===== config.mk =====
export PLATFORM = ihp-sg13g2
export DESIGN_NAME = tile_board_drawer_flat
export DESIGN_NICKNAME = d
export VERILOG_FILES = /design/src/rtl/tile_board_drawer_if.sv /design/src/rtl/tile_board_drawer.sv /design/src/flat_wrapper.sv
export SDC_FILE = /design/constraint.sdc
export NUM_CORES = 1
export LEC_CHECK = 0
export BUFFER_PORTS_ARGS = -buffer_cell sg13g2_buf_2
export CAP_MARGIN = 20
export CORE_ASPECT_RATIO = 1.25
export CORE_MARGIN = 18
export CORE_UTILIZATION = 63
export CTS_BUF_LIST = sg13g2_buf_8
export DETAILED_ROUTE_END_ITERATION = 8
export PLACE_DENSITY = 0.88
export SYNTH_ARGS = -nofsm -noshare
export SYNTH_HDL_FRONTEND = slang
export SYNTH_SLANG_ARGS = --single-unit

===== constraint.sdc =====
create_clock -name CLOCK_50 -period 3.9 [get_ports CLOCK_50]
set_input_delay 0.78 -clock CLOCK_50 [delete_from_list [all_inputs] [get_ports CLOCK_50]]
set_output_delay 0.78 -clock CLOCK_50 [all_outputs]
set_load 0.005 [all_outputs]

===== src/rtl/tile_board_drawer_if.sv =====
// tile_board_drawer_if: connects the game FSM and the board drawer.
//   start      - single-cycle redraw request (game -> drawer)
//   row0..row3 - tile rows, top to bottom; bit 3 is the leftmost column
//   VGA_X/Y    - pixel coordinates toward the vga_adapter
//   VGA_COLOR  - pixel colour toward the vga_adapter
//   plot       - pixel write strobe
//   busy       - drawer is loading, drawing or finishing
//   done       - one-cycle pulse after the final pixel
// master: game side; slave: drawer side.
interface tile_board_drawer_if;
   logic       start;
   logic [3:0] row0;
   logic [3:0] row1;
   logic [3:0] row2;
   logic [3:0] row3;
   logic [9:0] VGA_X;
   logic [8:0] VGA_Y;
   logic [2:0] VGA_COLOR;
   logic       plot;
   logic       busy;
   logic       done;

   modport master (
      output start, row0, row1, row2, row3,
      input  VGA_X, VGA_Y, VGA_COLOR, plot, busy, done
   );

   modport slave (
      input  start, row0, row1, row2, row3,
      output VGA_X, VGA_Y, VGA_COLOR, plot, busy, done
   );
endinterface


===== src/rtl/tile_board_drawer.sv =====
// tile_board_drawer: redraws the 4x4 piano-tile board into the VGA frame
// buffer, one pixel per clock, in raster order (pixel, column, line, row).
// Ports:
//   CLOCK_50 - system clock, rising edge
//   reset    - asynchronous, active-high
//   bus      - slave side of tile_board_drawer_if (start/rows in,
//              VGA_X/VGA_Y/VGA_COLOR/plot/busy/done out)
module tile_board_drawer #(
   parameter int unsigned TILE_W       = 40,
   parameter int unsigned TILE_H       = 30,
   parameter logic [9:0]  X0           = 10'd0,
   parameter logic [8:0]  Y0           = 9'd0,
   parameter logic [2:0]  TILE_COLOR   = 3'b000,
   parameter logic [2:0]  BG_COLOR     = 3'b111,
   parameter logic [2:0]  BORDER_COLOR = 3'b100
) (
   input logic                CLOCK_50,
   input logic                reset,
   tile_board_drawer_if.slave bus
);
   localparam int unsigned   PxW    = $clog2(TILE_W);
   localparam int unsigned   PyW    = $clog2(TILE_H);
   localparam logic [PxW-1:0] PxLast = PxW'(TILE_W - 1);
   localparam logic [PyW-1:0] PyLast = PyW'(TILE_H - 1);

   typedef enum logic [1:0] {StIdle, StLoad, StDraw, StDone} state_e;

   state_e         state_q, state_d;
   logic [PxW-1:0] px_q;
   logic [1:0]     col_q;
   logic [PyW-1:0] py_q;
   logic [1:0]     row_q;
   logic [9:0]     x_q;
   logic [8:0]     y_q;
   logic [3:0]     snap_q [4];
   logic [9:0]     vga_x_q;
   logic [8:0]     vga_y_q;
   logic [2:0]     vga_color_q;
   logic           plot_q;
   logic           done_q;

   logic           px_end;
   logic           py_end;
   logic           line_end;
   logic           last_pix;
   logic [3:0]     cur_row;
   logic [2:0]     color_d;

   assign px_end   = (px_q == PxLast);
   assign py_end   = (py_q == PyLast);
   assign line_end = px_end && (col_q == 2'd3);
   assign last_pix = line_end && py_end && (row_q == 2'd3);
   assign cur_row  = snap_q[row_q];

   // Border wins over tile content; bit 3 of a row is the leftmost column.
   always_comb begin
      color_d = BG_COLOR;
      if (px_end || py_end) begin
         color_d = BORDER_COLOR;
      end else if (cur_row[2'd3 - col_q]) begin
         color_d = TILE_COLOR;
      end
   end

   always_comb begin
      state_d = state_q;
      unique case (state_q)
         StIdle:  if (bus.start) state_d = StLoad;
         StLoad:  state_d = StDraw;
         StDraw:  if (last_pix) state_d = StDone;
         StDone:  state_d = StIdle;
         default: state_d = StIdle;
      endcase
   end

   always_ff @(posedge CLOCK_50 or posedge reset) begin
      if (reset) begin
         state_q <= StIdle;
      end else begin
         state_q <= state_d;
      end
   end

   always_ff @(posedge CLOCK_50 or posedge reset) begin
      if (reset) begin
         px_q        <= '0;
         col_q       <= '0;
         py_q        <= '0;
         row_q       <= '0;
         x_q         <= '0;
         y_q         <= '0;
         snap_q[0]   <= '0;
         snap_q[1]   <= '0;
         snap_q[2]   <= '0;
         snap_q[3]   <= '0;
         vga_x_q     <= '0;
         vga_y_q     <= '0;
         vga_color_q <= '0;
         plot_q      <= 1'b0;
         done_q      <= 1'b0;
      end else begin
         plot_q <= (state_q == StDraw);
         done_q <= (state_q == StDone);
         if (state_q == StLoad) begin
            snap_q[0] <= bus.row0;
            snap_q[1] <= bus.row1;
            snap_q[2] <= bus.row2;
            snap_q[3] <= bus.row3;
            px_q      <= '0;
            col_q     <= '0;
            py_q      <= '0;
            row_q     <= '0;
            x_q       <= X0;
            y_q       <= Y0;
         end else if (state_q == StDraw) begin
            vga_x_q     <= x_q;
            vga_y_q     <= y_q;
            vga_color_q <= color_d;
            // x runs continuously across the four cells of a line, so it
            // only rewinds to X0 at the end of a full board line.
            if (!px_end) begin
               px_q <= px_q + PxW'(1);
               x_q  <= x_q + 10'd1;
            end else begin
               px_q <= '0;
               if (col_q != 2'd3) begin
                  col_q <= col_q + 2'd1;
                  x_q   <= x_q + 10'd1;
               end else begin
                  col_q <= '0;
                  x_q   <= X0;
                  y_q   <= y_q + 9'd1;
                  if (!py_end) begin
                     py_q <= py_q + PyW'(1);
                  end else begin
                     py_q  <= '0;
                     row_q <= row_q + 2'd1;
                  end
               end
            end
         end
      end
   end

   assign bus.VGA_X     = vga_x_q;
   assign bus.VGA_Y     = vga_y_q;
   assign bus.VGA_COLOR = vga_color_q;
   assign bus.plot      = plot_q;
   assign bus.done      = done_q;
   assign bus.busy      = (state_q != StIdle);
endmodule


===== src/flat_wrapper.sv =====
// flat-port wrapper written by rule: the top's interface ports become plain ports
module tile_board_drawer_flat 
#(
   parameter int unsigned TILE_W       = 40,
   parameter int unsigned TILE_H       = 30,
   parameter logic [9:0]  X0           = 10'd0,
   parameter logic [8:0]  Y0           = 9'd0,
   parameter logic [2:0]  TILE_COLOR   = 3'b000,
   parameter logic [2:0]  BG_COLOR     = 3'b111,
   parameter logic [2:0]  BORDER_COLOR = 3'b100
)
  (CLOCK_50, reset, bus_start, bus_row0, bus_row1, bus_row2, bus_row3, bus_VGA_X, bus_VGA_Y, bus_VGA_COLOR, bus_plot, bus_busy, bus_done);
  tile_board_drawer_if bus_i ();
  input logic CLOCK_50;
  input logic reset;
  input wire logic [$bits(bus_i.start)-1:0] bus_start;
  input wire logic [$bits(bus_i.row0)-1:0] bus_row0;
  input wire logic [$bits(bus_i.row1)-1:0] bus_row1;
  input wire logic [$bits(bus_i.row2)-1:0] bus_row2;
  input wire logic [$bits(bus_i.row3)-1:0] bus_row3;
  output wire logic [$bits(bus_i.VGA_X)-1:0] bus_VGA_X;
  output wire logic [$bits(bus_i.VGA_Y)-1:0] bus_VGA_Y;
  output wire logic [$bits(bus_i.VGA_COLOR)-1:0] bus_VGA_COLOR;
  output wire logic [$bits(bus_i.plot)-1:0] bus_plot;
  output wire logic [$bits(bus_i.busy)-1:0] bus_busy;
  output wire logic [$bits(bus_i.done)-1:0] bus_done;
  assign bus_i.start = bus_start;
  assign bus_i.row0 = bus_row0;
  assign bus_i.row1 = bus_row1;
  assign bus_i.row2 = bus_row2;
  assign bus_i.row3 = bus_row3;
  assign bus_VGA_X = bus_i.VGA_X;
  assign bus_VGA_Y = bus_i.VGA_Y;
  assign bus_VGA_COLOR = bus_i.VGA_COLOR;
  assign bus_plot = bus_i.plot;
  assign bus_busy = bus_i.busy;
  assign bus_done = bus_i.done;
  tile_board_drawer #(.TILE_W(TILE_W), .TILE_H(TILE_H), .X0(X0), .Y0(Y0), .TILE_COLOR(TILE_COLOR), .BG_COLOR(BG_COLOR), .BORDER_COLOR(BORDER_COLOR)) u_core (.CLOCK_50(CLOCK_50), .reset(reset), .bus(bus_i));
endmodule

# [Yosys cells after proc, flatten, opt, wreduce, memory -nomap -nowiden]
# Index checks and enable logic that the tools add are counted.
[classes] add_sub_neg=7 multipliers=0 div_mod_pow=0 magnitude_cmp=2 n_eq_ne=11 shifts=0 mux=35 bitwise_logic=2 reduce_logical=14
[ops] op="2-to-1 mux 10 bit" count=4
[ops] op="2-to-1 mux 9 bit" count=4
[ops] op="2-to-1 mux 5 bit" count=5
[ops] op="2-to-1 mux 2 bit" count=11
[ops] op="2-to-1 mux 6 bit" count=3
[ops] op="adder 10 x 1 -> 10 bit, second input constant" count=1
[ops] op="adder 9 x 1 -> 9 bit, second input constant" count=1
[ops] op="binary-select mux 4 bit (select 2 bit)" count=1
[ops] op="== test 2 bit, second input constant" count=4
[ops] op="2-to-1 mux 4 bit" count=2
[ops] op="one-hot mux 2 bit (4 select lines)" count=1
[ops] op="nonzero test 2 bit" count=4
[ops] op="adder 6 x 1 -> 6 bit, second input constant" count=1
[ops] op="== test 6 bit, second input constant" count=1
[ops] op="2-to-1 mux 3 bit" count=2
[ops] op="AND reduction 2 bit" count=3
[ops] op="adder 5 x 1 -> 5 bit, second input constant" count=1
[ops] op="== test 5 bit, second input constant" count=1
[ops] op="adder 2 x 1 -> 2 bit, second input constant" count=2
[ops] op="inequality test 2 x 1 -> 1 bit, second input constant" count=2
[ops] op="inequality test 2 bit, second input constant" count=2
[ops] op="AND reduction 4 bit" count=1
[ops] op=">= comparator 3 bit, second input constant" count=1
[ops] op="logical AND 1 bit" count=3
[ops] op="10 further kinds" count=10
[totals] reg_bits=76 latch_bits=0 mem_bits_rw=0 mem_bits_ro=0 input_bits=19 out_inout_bits=25 elab_cells=87 mem_count=0

# [Depth between registers and ports, before layout]
# Gate-level depths: netlist (run 1).
[depth] depth_word=8 depth_mapped=7 ltp_nobuf=7

# [Worst setup path before layout (run 1)]
# OpenSTA, ideal clock, no wires.
[synth_path] kind="register -> output" from="register u_core.state_q[1]" to="output port bus_busy" t_arrival_ns=0.549 required_time_ns=3.120 slack_ns=2.571 path_stages_with_launch=5 n_path_buf=2 path_cell_list="dfrbpq_1 buf_4 inv_1 buf_1 nand2_1"
[synth_via] elab_chain_len=1
[synth_lines] item="from (decl)" line_no="tile_board_drawer.sv:28" source="state_e state_q, state_d;"
[synth_lines] item="from (signal assigned)" line_no="tile_board_drawer.sv:78" source="state_q <= StIdle;"
[synth_lines] item="from (signal assigned)" line_no="tile_board_drawer.sv:80" source="state_q <= state_d;"
[synth_lines] item="nonzero test 2 bit" line_no="tile_board_drawer.sv:150" source="assign bus.busy = (state_q != StIdle);"
[synth_lines] item="to (decl)" line_no="flat_wrapper.sv:25" source="output wire logic [$bits(bus_i.busy)-1:0] bus_busy;"
# No other way between the ends.

==> results_dict.tcl, run 1 <==
set metrics [dict create \
    portBuffers 43 \
    post_cts_resized 0 \
    cp-end-kind "async pin" \
    dieArea_mm2 0.0186 \
    skew_ns 0.00566 \
    grt_max_degree 17 \
    syn_inst 306 \
    synth_cell_types 31 \
    cts_root_buffer "buf_8" \
    setup_viol_count_final 0 \
    p_per_area_mw_per_mm2 218 \
    synth.avg_cell_area_um2 20.7 \
    grt_pass1_wl_mm 16.8 \
    status "finished, violations left" \
    reg2reg_slack_ns 2.24 \
    cts_tree "built" \
    wl_metal2_mm 5.50 \
    drv_fanout 1 \
    yosys_warnings 1 \
    syn_to_final_growth_pct 13.6 \
    violations "max-fanout violations" \
    combPwrFrac 0.017 \
    reg2reg_from "u_core.px_q[0]" \
    hold_path_startpoint "u_core.bus.VGA_Y[7]" \
    path_clk_slew_ns 0.03 \
    sw_frac_of_total 0.134 \
    whs_ns 0.288 \
    worstHoldPathCells 2 \
    cp.arrival_ns 1.76 \
    wl_metal3_mm 4.21 \
    fmax_mhz 581 \
    r2r_cells 7 \
    nets 403 \
    grt_use_total 0.0815 \
    dp_hpwl_mm 7.65 \
    yosysMostFrequentCell "dfrbpq_1" \
    grt_remaining_overflow 0 \
    postLayoutCoreUtil 0.736 \
    hold_path_end "u_core.bus.VGA_Y[7]" \
    finalWorstSetupSlack_ns 2.18 \
    drcViolationCount 0 \
    ys_seq_area_frac 0.580 \
    first_iter_violations 209 \
    cp-start-kind "input pin" \
    drt_first_pass_iters 4 \
    synthesis.nets 325 \
    grt_pass1_vias 2582 \
    place_worst_setup_slack_ns 1.95 \
    rsz0062_at_grt "no" \
    wl_metal4_um 396 \
    cts_made_buffers 17 \
    timing.final.crit_period_ns 1.72 \
    numClockSinks 75 \
    synth_common_cells "dfrbpq_1, mux2_1, nand3_1, nor2_1, o21ai_1" \
    antennaDiodeCount 0 \
    taps 0 \
    hp-class "reg -> reg" \
    fin_crit_sh 0.442 \
    place_congestion 0.509 \
    antenna_found_initial 0 \
    antenna_left 0 \
    required_ns 3.94 \
    die_h_um 148 \
    ir_worst_vdd_mv 3.02 \
    initial_core_util 0.648 \
    slew_headroom 0.800 \
    wl_mm 10.1 \
    ys_seq_elements 75 \
    pin_count 44 \
    vias 2496 \
    layout-drive-gt1-share 0.173 \
    postCtsSetupBuffers 0 \
    r2r-end "u_core.py_q[4]" \
    row_count 29 \
    p_seq_frac 0.656 \
    fin_setup_tns_ns 0 \
    crit_type "in -> async" \
    total_power_mw 1.57 \
    synth_area_mm2 0.00634 \
    max_cap_viol_count 0 \
    intPower_mw 1.36 \
    ys.flop_type "dfrbpq_1" \
    hold_violations 0 \
    synth_area_leader_cell "dfrbpq_1" \
    clock_path_buffers 2 \
    dieWidth_um 126 \
    post_drt_wl_per_cell_um 26.1 \
    core_area_mm2 0.00979 \
    worst_slew_pin_slew_ns 0.502 \
    drv_slew 0 \
    synth.top_cell.area_share 0.580 \
    cts_max_level 4 \
    synth_area_leaders "dfrbpq_1, mux2_1, nand3_1, mux4_1, o21ai_1" \
    hold_buffers 0 \
    clkPwrFrac 0.327 \
    vias_per_cell 6.45 \
    p_sw_uw 211 \
    clk_latency_ns 0.22 \
    crit_fanout 8 \
    p_leak_nw 211 \
]
## worst max-delay path by stage
stage                              endpoint  slack, ns  cells after the start            from
global route                 u_core.py_q[4]       2.06                      7  u_core.px_q[0]
detailed placement        u_core.state_q[1]       1.95                      6           reset
CTS                          u_core.px_q[1]       2.18                      6           reset
finish                       u_core.px_q[1]       2.18                      6           reset
floorplan           u_core.bus.VGA_COLOR[1]       1.61                      1           reset
global placement              u_core.x_q[4]       1.99                      6           reset
## cell families (layout without fill, tap and decap cells)
group	Yosys count	count (layout)	share of synthesized area
buf+inv	29	110	0.0409
xor+xnor	15	15	0.0343
simple gates	104	104	0.153
mux	38	38	0.125
flops	75	75	0.580
compound gates	45	45	0.0681
## worst max-delay path, cell delays in order
cell and delay, ns:
buf_2 0.06, inv_1 0.13, buf_1 0.20, buf_1 0.18, buf_1 0.18, buf_1 0.23
## state kept, by name (all words and copies together), names as in the netlist, 5 cells and up
| name | flops |
|---|---|
| u_core.bus.VGA_X | 10 |
| u_core.bus.VGA_Y | 9 |
| u_core.px_q | 6 |
| u_core.py_q | 5 |
| u_core.snap_q | 16 |
| u_core.x_q | 10 |
| u_core.y_q | 9 |
## power by group through the flow
stage	combinational (mW)	sequential, mW	clock [mW]
3_5_place_dp	0.0264	1.04	0
4_1_cts	0.0265	1.03	0.522
2_1_floorplan	0.0142	1.04	0
5_1_grt	0.0289	1.03	0.553
6_report	0.0264	1.03	0.515
3_3_place_gp	0.0256	1.04	0
## stage by stage
| stage | cell area, um^2 | std cells |
|---|---|---|
| floorplan | 6340 | 306 |
| CTS | 7200 | 387 |
| detailed placement | 6770 | 365 |
| finish | 7200 | 387 |
| global route | 7200 | 387 |
| global placement | 6770 | 365 |
## layout by cell type, fill, tap and decap left out
cell      Yosys  layout
a21o_1        4       4
nand3_1      25      25
and4_1        3       3
a21oi_1      15      15
nor4_1        2       2
nand3b_1      2       2
buf_8         3      17
mux2_1       33      33
buf_2         0      43
nor2_1       22      22
dfrbpq_1     75      75
nor2b_1       2       2
nor3_2        1       1
nand2b_1      1       1
o21ai_1      21      21
or4_1         3       3
a22oi_1       5       5
mux4_1        5       5
and2_1        5       5
nand2_2       3       3
buf_1         9      31
nor3_1        7       7
inv_1        12      17
inv_2         2       2
and3_1        3       3
or3_1         1       1
nor4_2        1       1
nand4_1       6       6
xor2_1       13      13
nand2_1      17      17
xnor2_1       2       2
## cell type report
| class | count | area, um^2 |
|---|---|---|
| clock buffers | 17 | 401 |
| clock inverters | 5 | 27.2 |
| multi-input cells | 202 | 2410 |
| fillers | 405 | 2580 |
| flip-flops and latches | 75 | 3670 |
| inverters | 14 | 79.8 |
| repair buffers | 74 | 615 |
## layer usage
layer   GRT usage  vias up  part of all wire
Metal1          -     1304                 -
Metal2      0.222     1122              0.54
Metal3      0.115       70              0.42
Metal4    0.00310        0             0.039
Metal5          0        -                 0
(Power assumes the default switching activity.)
==> run 2, diff against run 1 <==
--- a/config.mk
+++ b/config.mk
@@ -9,10 +9,10 @@
 export CAP_MARGIN = 20
 export CORE_ASPECT_RATIO = 1.25
 export CORE_MARGIN = 18
-export CORE_UTILIZATION = 63
+export CORE_UTILIZATION = 53
 export CTS_BUF_LIST = sg13g2_buf_8
 export DETAILED_ROUTE_END_ITERATION = 8
-export PLACE_DENSITY = 0.88
+export PLACE_DENSITY = 0.79
 export SYNTH_ARGS = -nofsm -noshare
 export SYNTH_HDL_FRONTEND = slang
 export SYNTH_SLANG_ARGS = --single-unit
==> constraint.sdc (replaced) <==
create_clock -name CLOCK_50 -period 1.46 [get_ports CLOCK_50]
set_input_delay 0.292 -clock CLOCK_50 [delete_from_list [all_inputs] [get_ports CLOCK_50]]
set_output_delay 0.292 -clock CLOCK_50 [all_outputs]
set_load 0.005 [all_outputs]
==> run 2 against run 1 <==
  * The run still ends with max-fanout violations unresolved
  * Critical endpoint is now u_core.y_q[2]
  * Sequential share of layout area fell by 0.45 points
  * Combinational power rose to 2.7 times the previous value
  * Die area rose by 14%
  * Clock skew fell by 0.0025 ns
  * Highest routed layer is now Metal5
  * Flip-flop and latch count did not move
  * Core utilization fell by 12 points
  * Via count fell by 1.0%
  * Critical path depth rose by 1
  * Routed wire length fell by 1.3%
  * First-iteration DRC count fell by 42%
  * Clock-buffer cell count did not move
  * Worst hold slack got worse by 0.031 ns
==> results_dict.tcl, run 2 (synthesis results as in run 1) <==
set metrics [dict create \
    dpl.cell_count 372 \
    required_ns 1.57 \
    cpPeakStageDelay_ns 0.23 \
    max_cap_viol_count 0 \
    post_cts_resized 0 \
    critical_path.top_delay_family "simple AND/OR/NAND/NOR gates" \
    syn_to_final_growth_pct 14.6 \
    p_leak_nw 325 \
    reg2reg_slack_ns 0.15 \
    final_common_cell "dfrbpq_1" \
    hp-class "in -> reg" \
    grt_max_degree 17 \
    dieWidth_um 134 \
    violations "max-fanout violations" \
    taps 0 \
    clk_latency_ns 0.22 \
    place_congestion 0.508 \
    die_h_um 158 \
    post_drt_wl_per_cell_um 25.3 \
    cp.arrival_ns 1.42 \
    slowest_stage "dfrbpq_1" \
    layout-drive-gt1-share 0.188 \
    fin_setup_tns_ns 0 \
    hold_buffers 0 \
    first_iter_violations 122 \
    nets 410 \
    critPathLaunch "u_core.px_q[1]" \
    cts_tree "built" \
    drcViolationCount 0 \
    p_per_area_mw_per_mm2 578 \
    dp_hpwl_mm 7.57 \
    hold_violations 0 \
    antenna_left 0 \
    drt_first_pass_iters 4 \
    r2r-end "u_core.y_q[2]" \
    largest_reg_flops 16 \
    crit_chain "nand3_1 > nor4_2 > buf_1 > buf_1 > nand4_1 > nand3_1 > o21ai_1" \
    rsz0062_at_grt "no" \
    postLayoutCoreUtil 0.617 \
    ir_worst_vdd_mv 5.86 \
    path_depth 7 \
    wl_metal3_mm 4.27 \
    cts_max_level 4 \
    vias 2471 \
    cts_root_buffer "buf_8" \
    postCtsSetupBuffers 0 \
    grt_use_total 0.0702 \
    skew_ns 0.00311 \
    worst_slew_pin_slew_ns 0.302 \
    drv_slew 0 \
    grt_remaining_overflow 0 \
    max_flop_register "u_core.snap_q" \
    worstHoldPathCells 2 \
    final_cell_mix "dfrbpq_1, buf_2, mux2_1, buf_1, nand3_1" \
    cp-start-kind "flop" \
    cp-end-kind "flop" \
    path_clk_slew_ns 0.03 \
    initial_core_util 0.538 \
    fmax_mhz 763 \
    grt_pass1_vias 2538 \
    setup_viol_count_final 0 \
    dieArea_mm2 0.0212 \
    cp-endpoint "u_core.y_q[2]" \
    drv_fanout 1 \
    antenna_found_initial 0 \
    whs_ns 0.257 \
    numClockSinks 75 \
    antennaDiodeCount 0 \
    fin_crit_sh 0.898 \
    crit_type "reg -> reg" \
    wl_mm 9.98 \
    slew_headroom 0.880 \
    wl_metal4_um 195 \
    grt_pass1_wl_mm 16.2 \
    status "finished, violations left" \
    timing.final.crit_period_ns 1.31 \
    reg2reg_from "u_core.px_q[1]" \
    clock_path_buffers 2 \
    wl_metal2_mm 5.51 \
    hold_path_startpoint "bus_row1[2]" \
    pin_count 44 \
    crit_fanout 6 \
    layoutNonFillerInstCount 394 \
    row_count 32 \
    r2r_cells 7 \
    portBuffers 43 \
    cts_made_buffers 17 \
    core_area_mm2 0.0118 \
    vias_per_cell 6.27 \
    critical_path_buf_inv_count 2 \
]
## run 2: cell count changes in the layout (fill, tap and decap cells not counted)
cell   previous run  this run
inv_1            17        16
buf_1            31        32
inv_2             2         3
buf_2            43        49
## run 2: where the power goes
| part | internal (mW) | total (mW) | switching, mW |
|---|---|---|---|
| Sequential | 2.75 | 2.76 | 0.00853 |
| Clock | 0.855 | 1.37 | 0.514 |
| Combinational | 0.0358 | 0.0724 | 0.0366 |
| Total | 3.64 | 4.20 | 0.559 |
## run 2: routing by layer
metal / share of wire / global-route usage / up-vias
Metal5: 0.00020 / 0 / -
Metal4: 0.020 / 0.00182 / 2
Metal2: 0.55 / 0.188 / 1112
Metal3: 0.43 / 0.103 / 35
Metal1: - / - / 1322
## run 2: final cells by class
cell class,instances,area [um^2]
Fill cell,592,4520
Sequential cell,75,3670
Multi-Input combinational cell,202,2410
Timing Repair Buffer,81,677
Clock buffer,17,401
Inverter,14,81.6
Clock inverter,5,27.2
## run 2: worst min path at each step
stage,endpoint
CTS,u_core.snap_q[1]
global route,u_core.snap_q[6]
floorplan,u_core.bus.VGA_Y[7]
detailed placement,u_core.bus.VGA_Y[8]
global placement,u_core.bus.VGA_Y[7]
finish,u_core.snap_q[10]
## run 2: metrics by stage
stage | cell area [um^2] | setup slack (ns) | total power, mW
after floorplan | 6340 | 0.252 | 2.82
after global placement | 6840 | 0.173 | 2.85
after detailed placement | 6840 | 0.110 | 2.85
after CTS | 7270 | 0.0996 | 4.23
after global routing | 7270 | 0.00674 | 4.32
final | 7270 | 0.149 | 4.20
==> run 3, diff against run 2 <==
--- a/config.mk
+++ b/config.mk
@@ -12,7 +12,7 @@
 export CORE_UTILIZATION = 53
 export CTS_BUF_LIST = sg13g2_buf_8
 export DETAILED_ROUTE_END_ITERATION = 8
-export PLACE_DENSITY = 0.79
+export PLACE_DENSITY_LB_ADDON = 0.05
 export SYNTH_ARGS = -nofsm -noshare
 export SYNTH_HDL_FRONTEND = slang
 export SYNTH_SLANG_ARGS = --single-unit
==> run 3 against run 2 <==
  * The run still ends with max-fanout violations unresolved
  * Worst hold slack worse by 0.0019 ns
  * Core utilization is 0.29 points higher
  * Via count is 1.7% lower
  * Final cell count is 1.0% higher
  * Fmax is 0.42% lower
  * Design area is 0.47% higher
  * First-iteration DRC count is 6.6% lower
  * Clock-buffer cell count stayed put
  * Clock skew is 0.0014 ns higher
  * Critical endpoint is now u_core.y_q[5]
==> results_dict.tcl, run 3 (synthesis results as in run 1) <==
set metrics [dict create \
    crit_type "reg -> reg" \
    worst_slew_pin_slew_ns 0.236 \
    whs_ns 0.255 \
    portBuffers 43 \
    row_count 32 \
    rsz0062_at_grt "no" \
    fin_setup_tns_ns 0 \
    required_ns 1.56 \
    grt_max_degree 17 \
    cp-start-kind "flop" \
    multi_input_area_mm2 0.00241 \
    violations "max-fanout violations" \
    regArea_mm2 0.00367 \
    grt_pass1_vias 2631 \
    largest_reg_flops 16 \
    fin_crit_sh 0.902 \
    first_iter_violations 114 \
    place_worst_setup_slack_ns 0.113 \
    clock_path_buffers 2 \
    dp_hpwl_mm 7.25 \
    vias_per_cell 6.10 \
    dpl.cell_count 376 \
    wl_metal4_um 158 \
    final_common_cell "dfrbpq_1" \
    syn_to_final_growth_pct 15.2 \
    fmax_mhz 760 \
    cts_tree "built" \
    place_congestion 0.486 \
    nets 414 \
    hold_buffers 0 \
    drv_slew 0 \
    grt_use_total 0.0701 \
    cp.arrival_ns 1.42 \
    drv_fanout 1 \
    cp-end-kind "flop" \
    ir_worst_vdd_mv 4.71 \
    grt_remaining_overflow 0 \
    core_area_mm2 0.0118 \
    finalWorstSetupSlack_ns 0.144 \
    skew_ns 0.00453 \
    cts_max_level 4 \
    final_cell_mix "dfrbpq_1, buf_2, mux2_1, buf_1, nand3_1" \
    antennaDiodeCount 0 \
    postLayoutCoreUtil 0.619 \
    numClockSinks 75 \
    status "finished, violations left" \
    slew_headroom 0.906 \
    wl_metal3_mm 4.18 \
    vias 2429 \
    p_per_area_mw_per_mm2 577 \
    timing.final.crit_period_ns 1.32 \
    antenna_left 0 \
    layout-drive-gt1-share 0.193 \
    post_drt_wl_per_cell_um 24.2 \
    hold_violations 0 \
    antenna_found_initial 0 \
    die_h_um 158 \
    dieArea_mm2 0.0212 \
    crit_fanout 8 \
    drcViolationCount 0 \
    dieWidth_um 134 \
    wl_mm 9.64 \
    taps 0 \
    cts_root_buffer "buf_8" \
    initial_core_util 0.538 \
    max_flop_register "u_core.snap_q" \
    path_clk_slew_ns 0.03 \
    grt_pass1_wl_mm 16.4 \
    layoutNonFillerInstCount 398 \
    wl_metal2_mm 5.29 \
    clk_latency_ns 0.22 \
    setup_viol_count_final 0 \
    hp-class "in -> reg" \
    cts_made_buffers 17 \
    max_cap_viol_count 0 \
    pin_count 44 \
    p_leak_nw 324 \
    n_fill_cell 589 \
    drt_first_pass_iters 4 \
]
-- run 3: cell count changes in the layout (fill, tap and decap cells not counted), sizes merged --
cell  delta
buf      +4
-- run 3: worst max-delay path, cell delays in order, from the launching register on --
cell	delay (ns)
dfrbpq_1	0.24
nand3_1	0.14
nor4_2	0.21
buf_2	0.16
buf_2	0.13
nand4_1	0.14
xor2_1	0.12
nor2_1	0.05
-- run 3: timing repair --
item / CTS / global route
endpoints found under the setup margin: 0 / 1
setup buffers: 0 / 0
gates resized for setup: 0 / 1
-- run 3: worst paths after layout --
| path | depth (start not counted) | slack (ns) | to | from |
|---|---|---|---|---|
| setup / recovery | 7 | 0.14 | u_core.y_q[5] | u_core.px_q[0] |
| hold / removal | 2 | 0.25 | u_core.snap_q[10] | bus_row1[2] |
| setup reg to reg | 7 | 0.14 | u_core.y_q[5] | u_core.px_q[0] |
| hold reg to reg | 2 | 0.28 | u_core.bus.VGA_Y[8] | u_core.bus.VGA_Y[8] |
| max in group asynchronous | 4 | 0.70 | u_core.bus.VGA_X[0] | reset |
| min in group asynchronous | 2 | 0.32 | u_core.py_q[4] | reset |
-- run 3: metal layers --
layer / vias up / global-route usage / share of wire
Metal5: - / 0 / 0.00021
Metal1: 1335 / - / -
Metal2: 1061 / 0.182 / 0.55
Metal3: 31 / 0.108 / 0.43
Metal4: 2 / 0 / 0.016
-- run 3: area by class of cell --
type | instances | area share
Sequential cell | 75 | 0.503
Multi-Input combinational cell | 202 | 0.330
Timing Repair Buffer | 85 | 0.0974
Clock buffer | 17 | 0.0549
Inverter | 14 | 0.0112
Clock inverter | 5 | 0.00373
-- run 3: power breakdown --
part	total, mW	switching [mW]	internal [mW]
Combinational	0.0738	0.0362	0.0375
Sequential	2.76	0.00815	2.75
Clock	1.38	0.524	0.855
-- run 3: stage by stage --
stage / instance area [um^2] / total power [mW]
floorplan: 6340 / 2.82
global placement: 6870 / 2.85
detailed placement: 6870 / 2.86
CTS: 7300 / 4.25
global route: 7300 / 4.34
finish: 7300 / 4.21
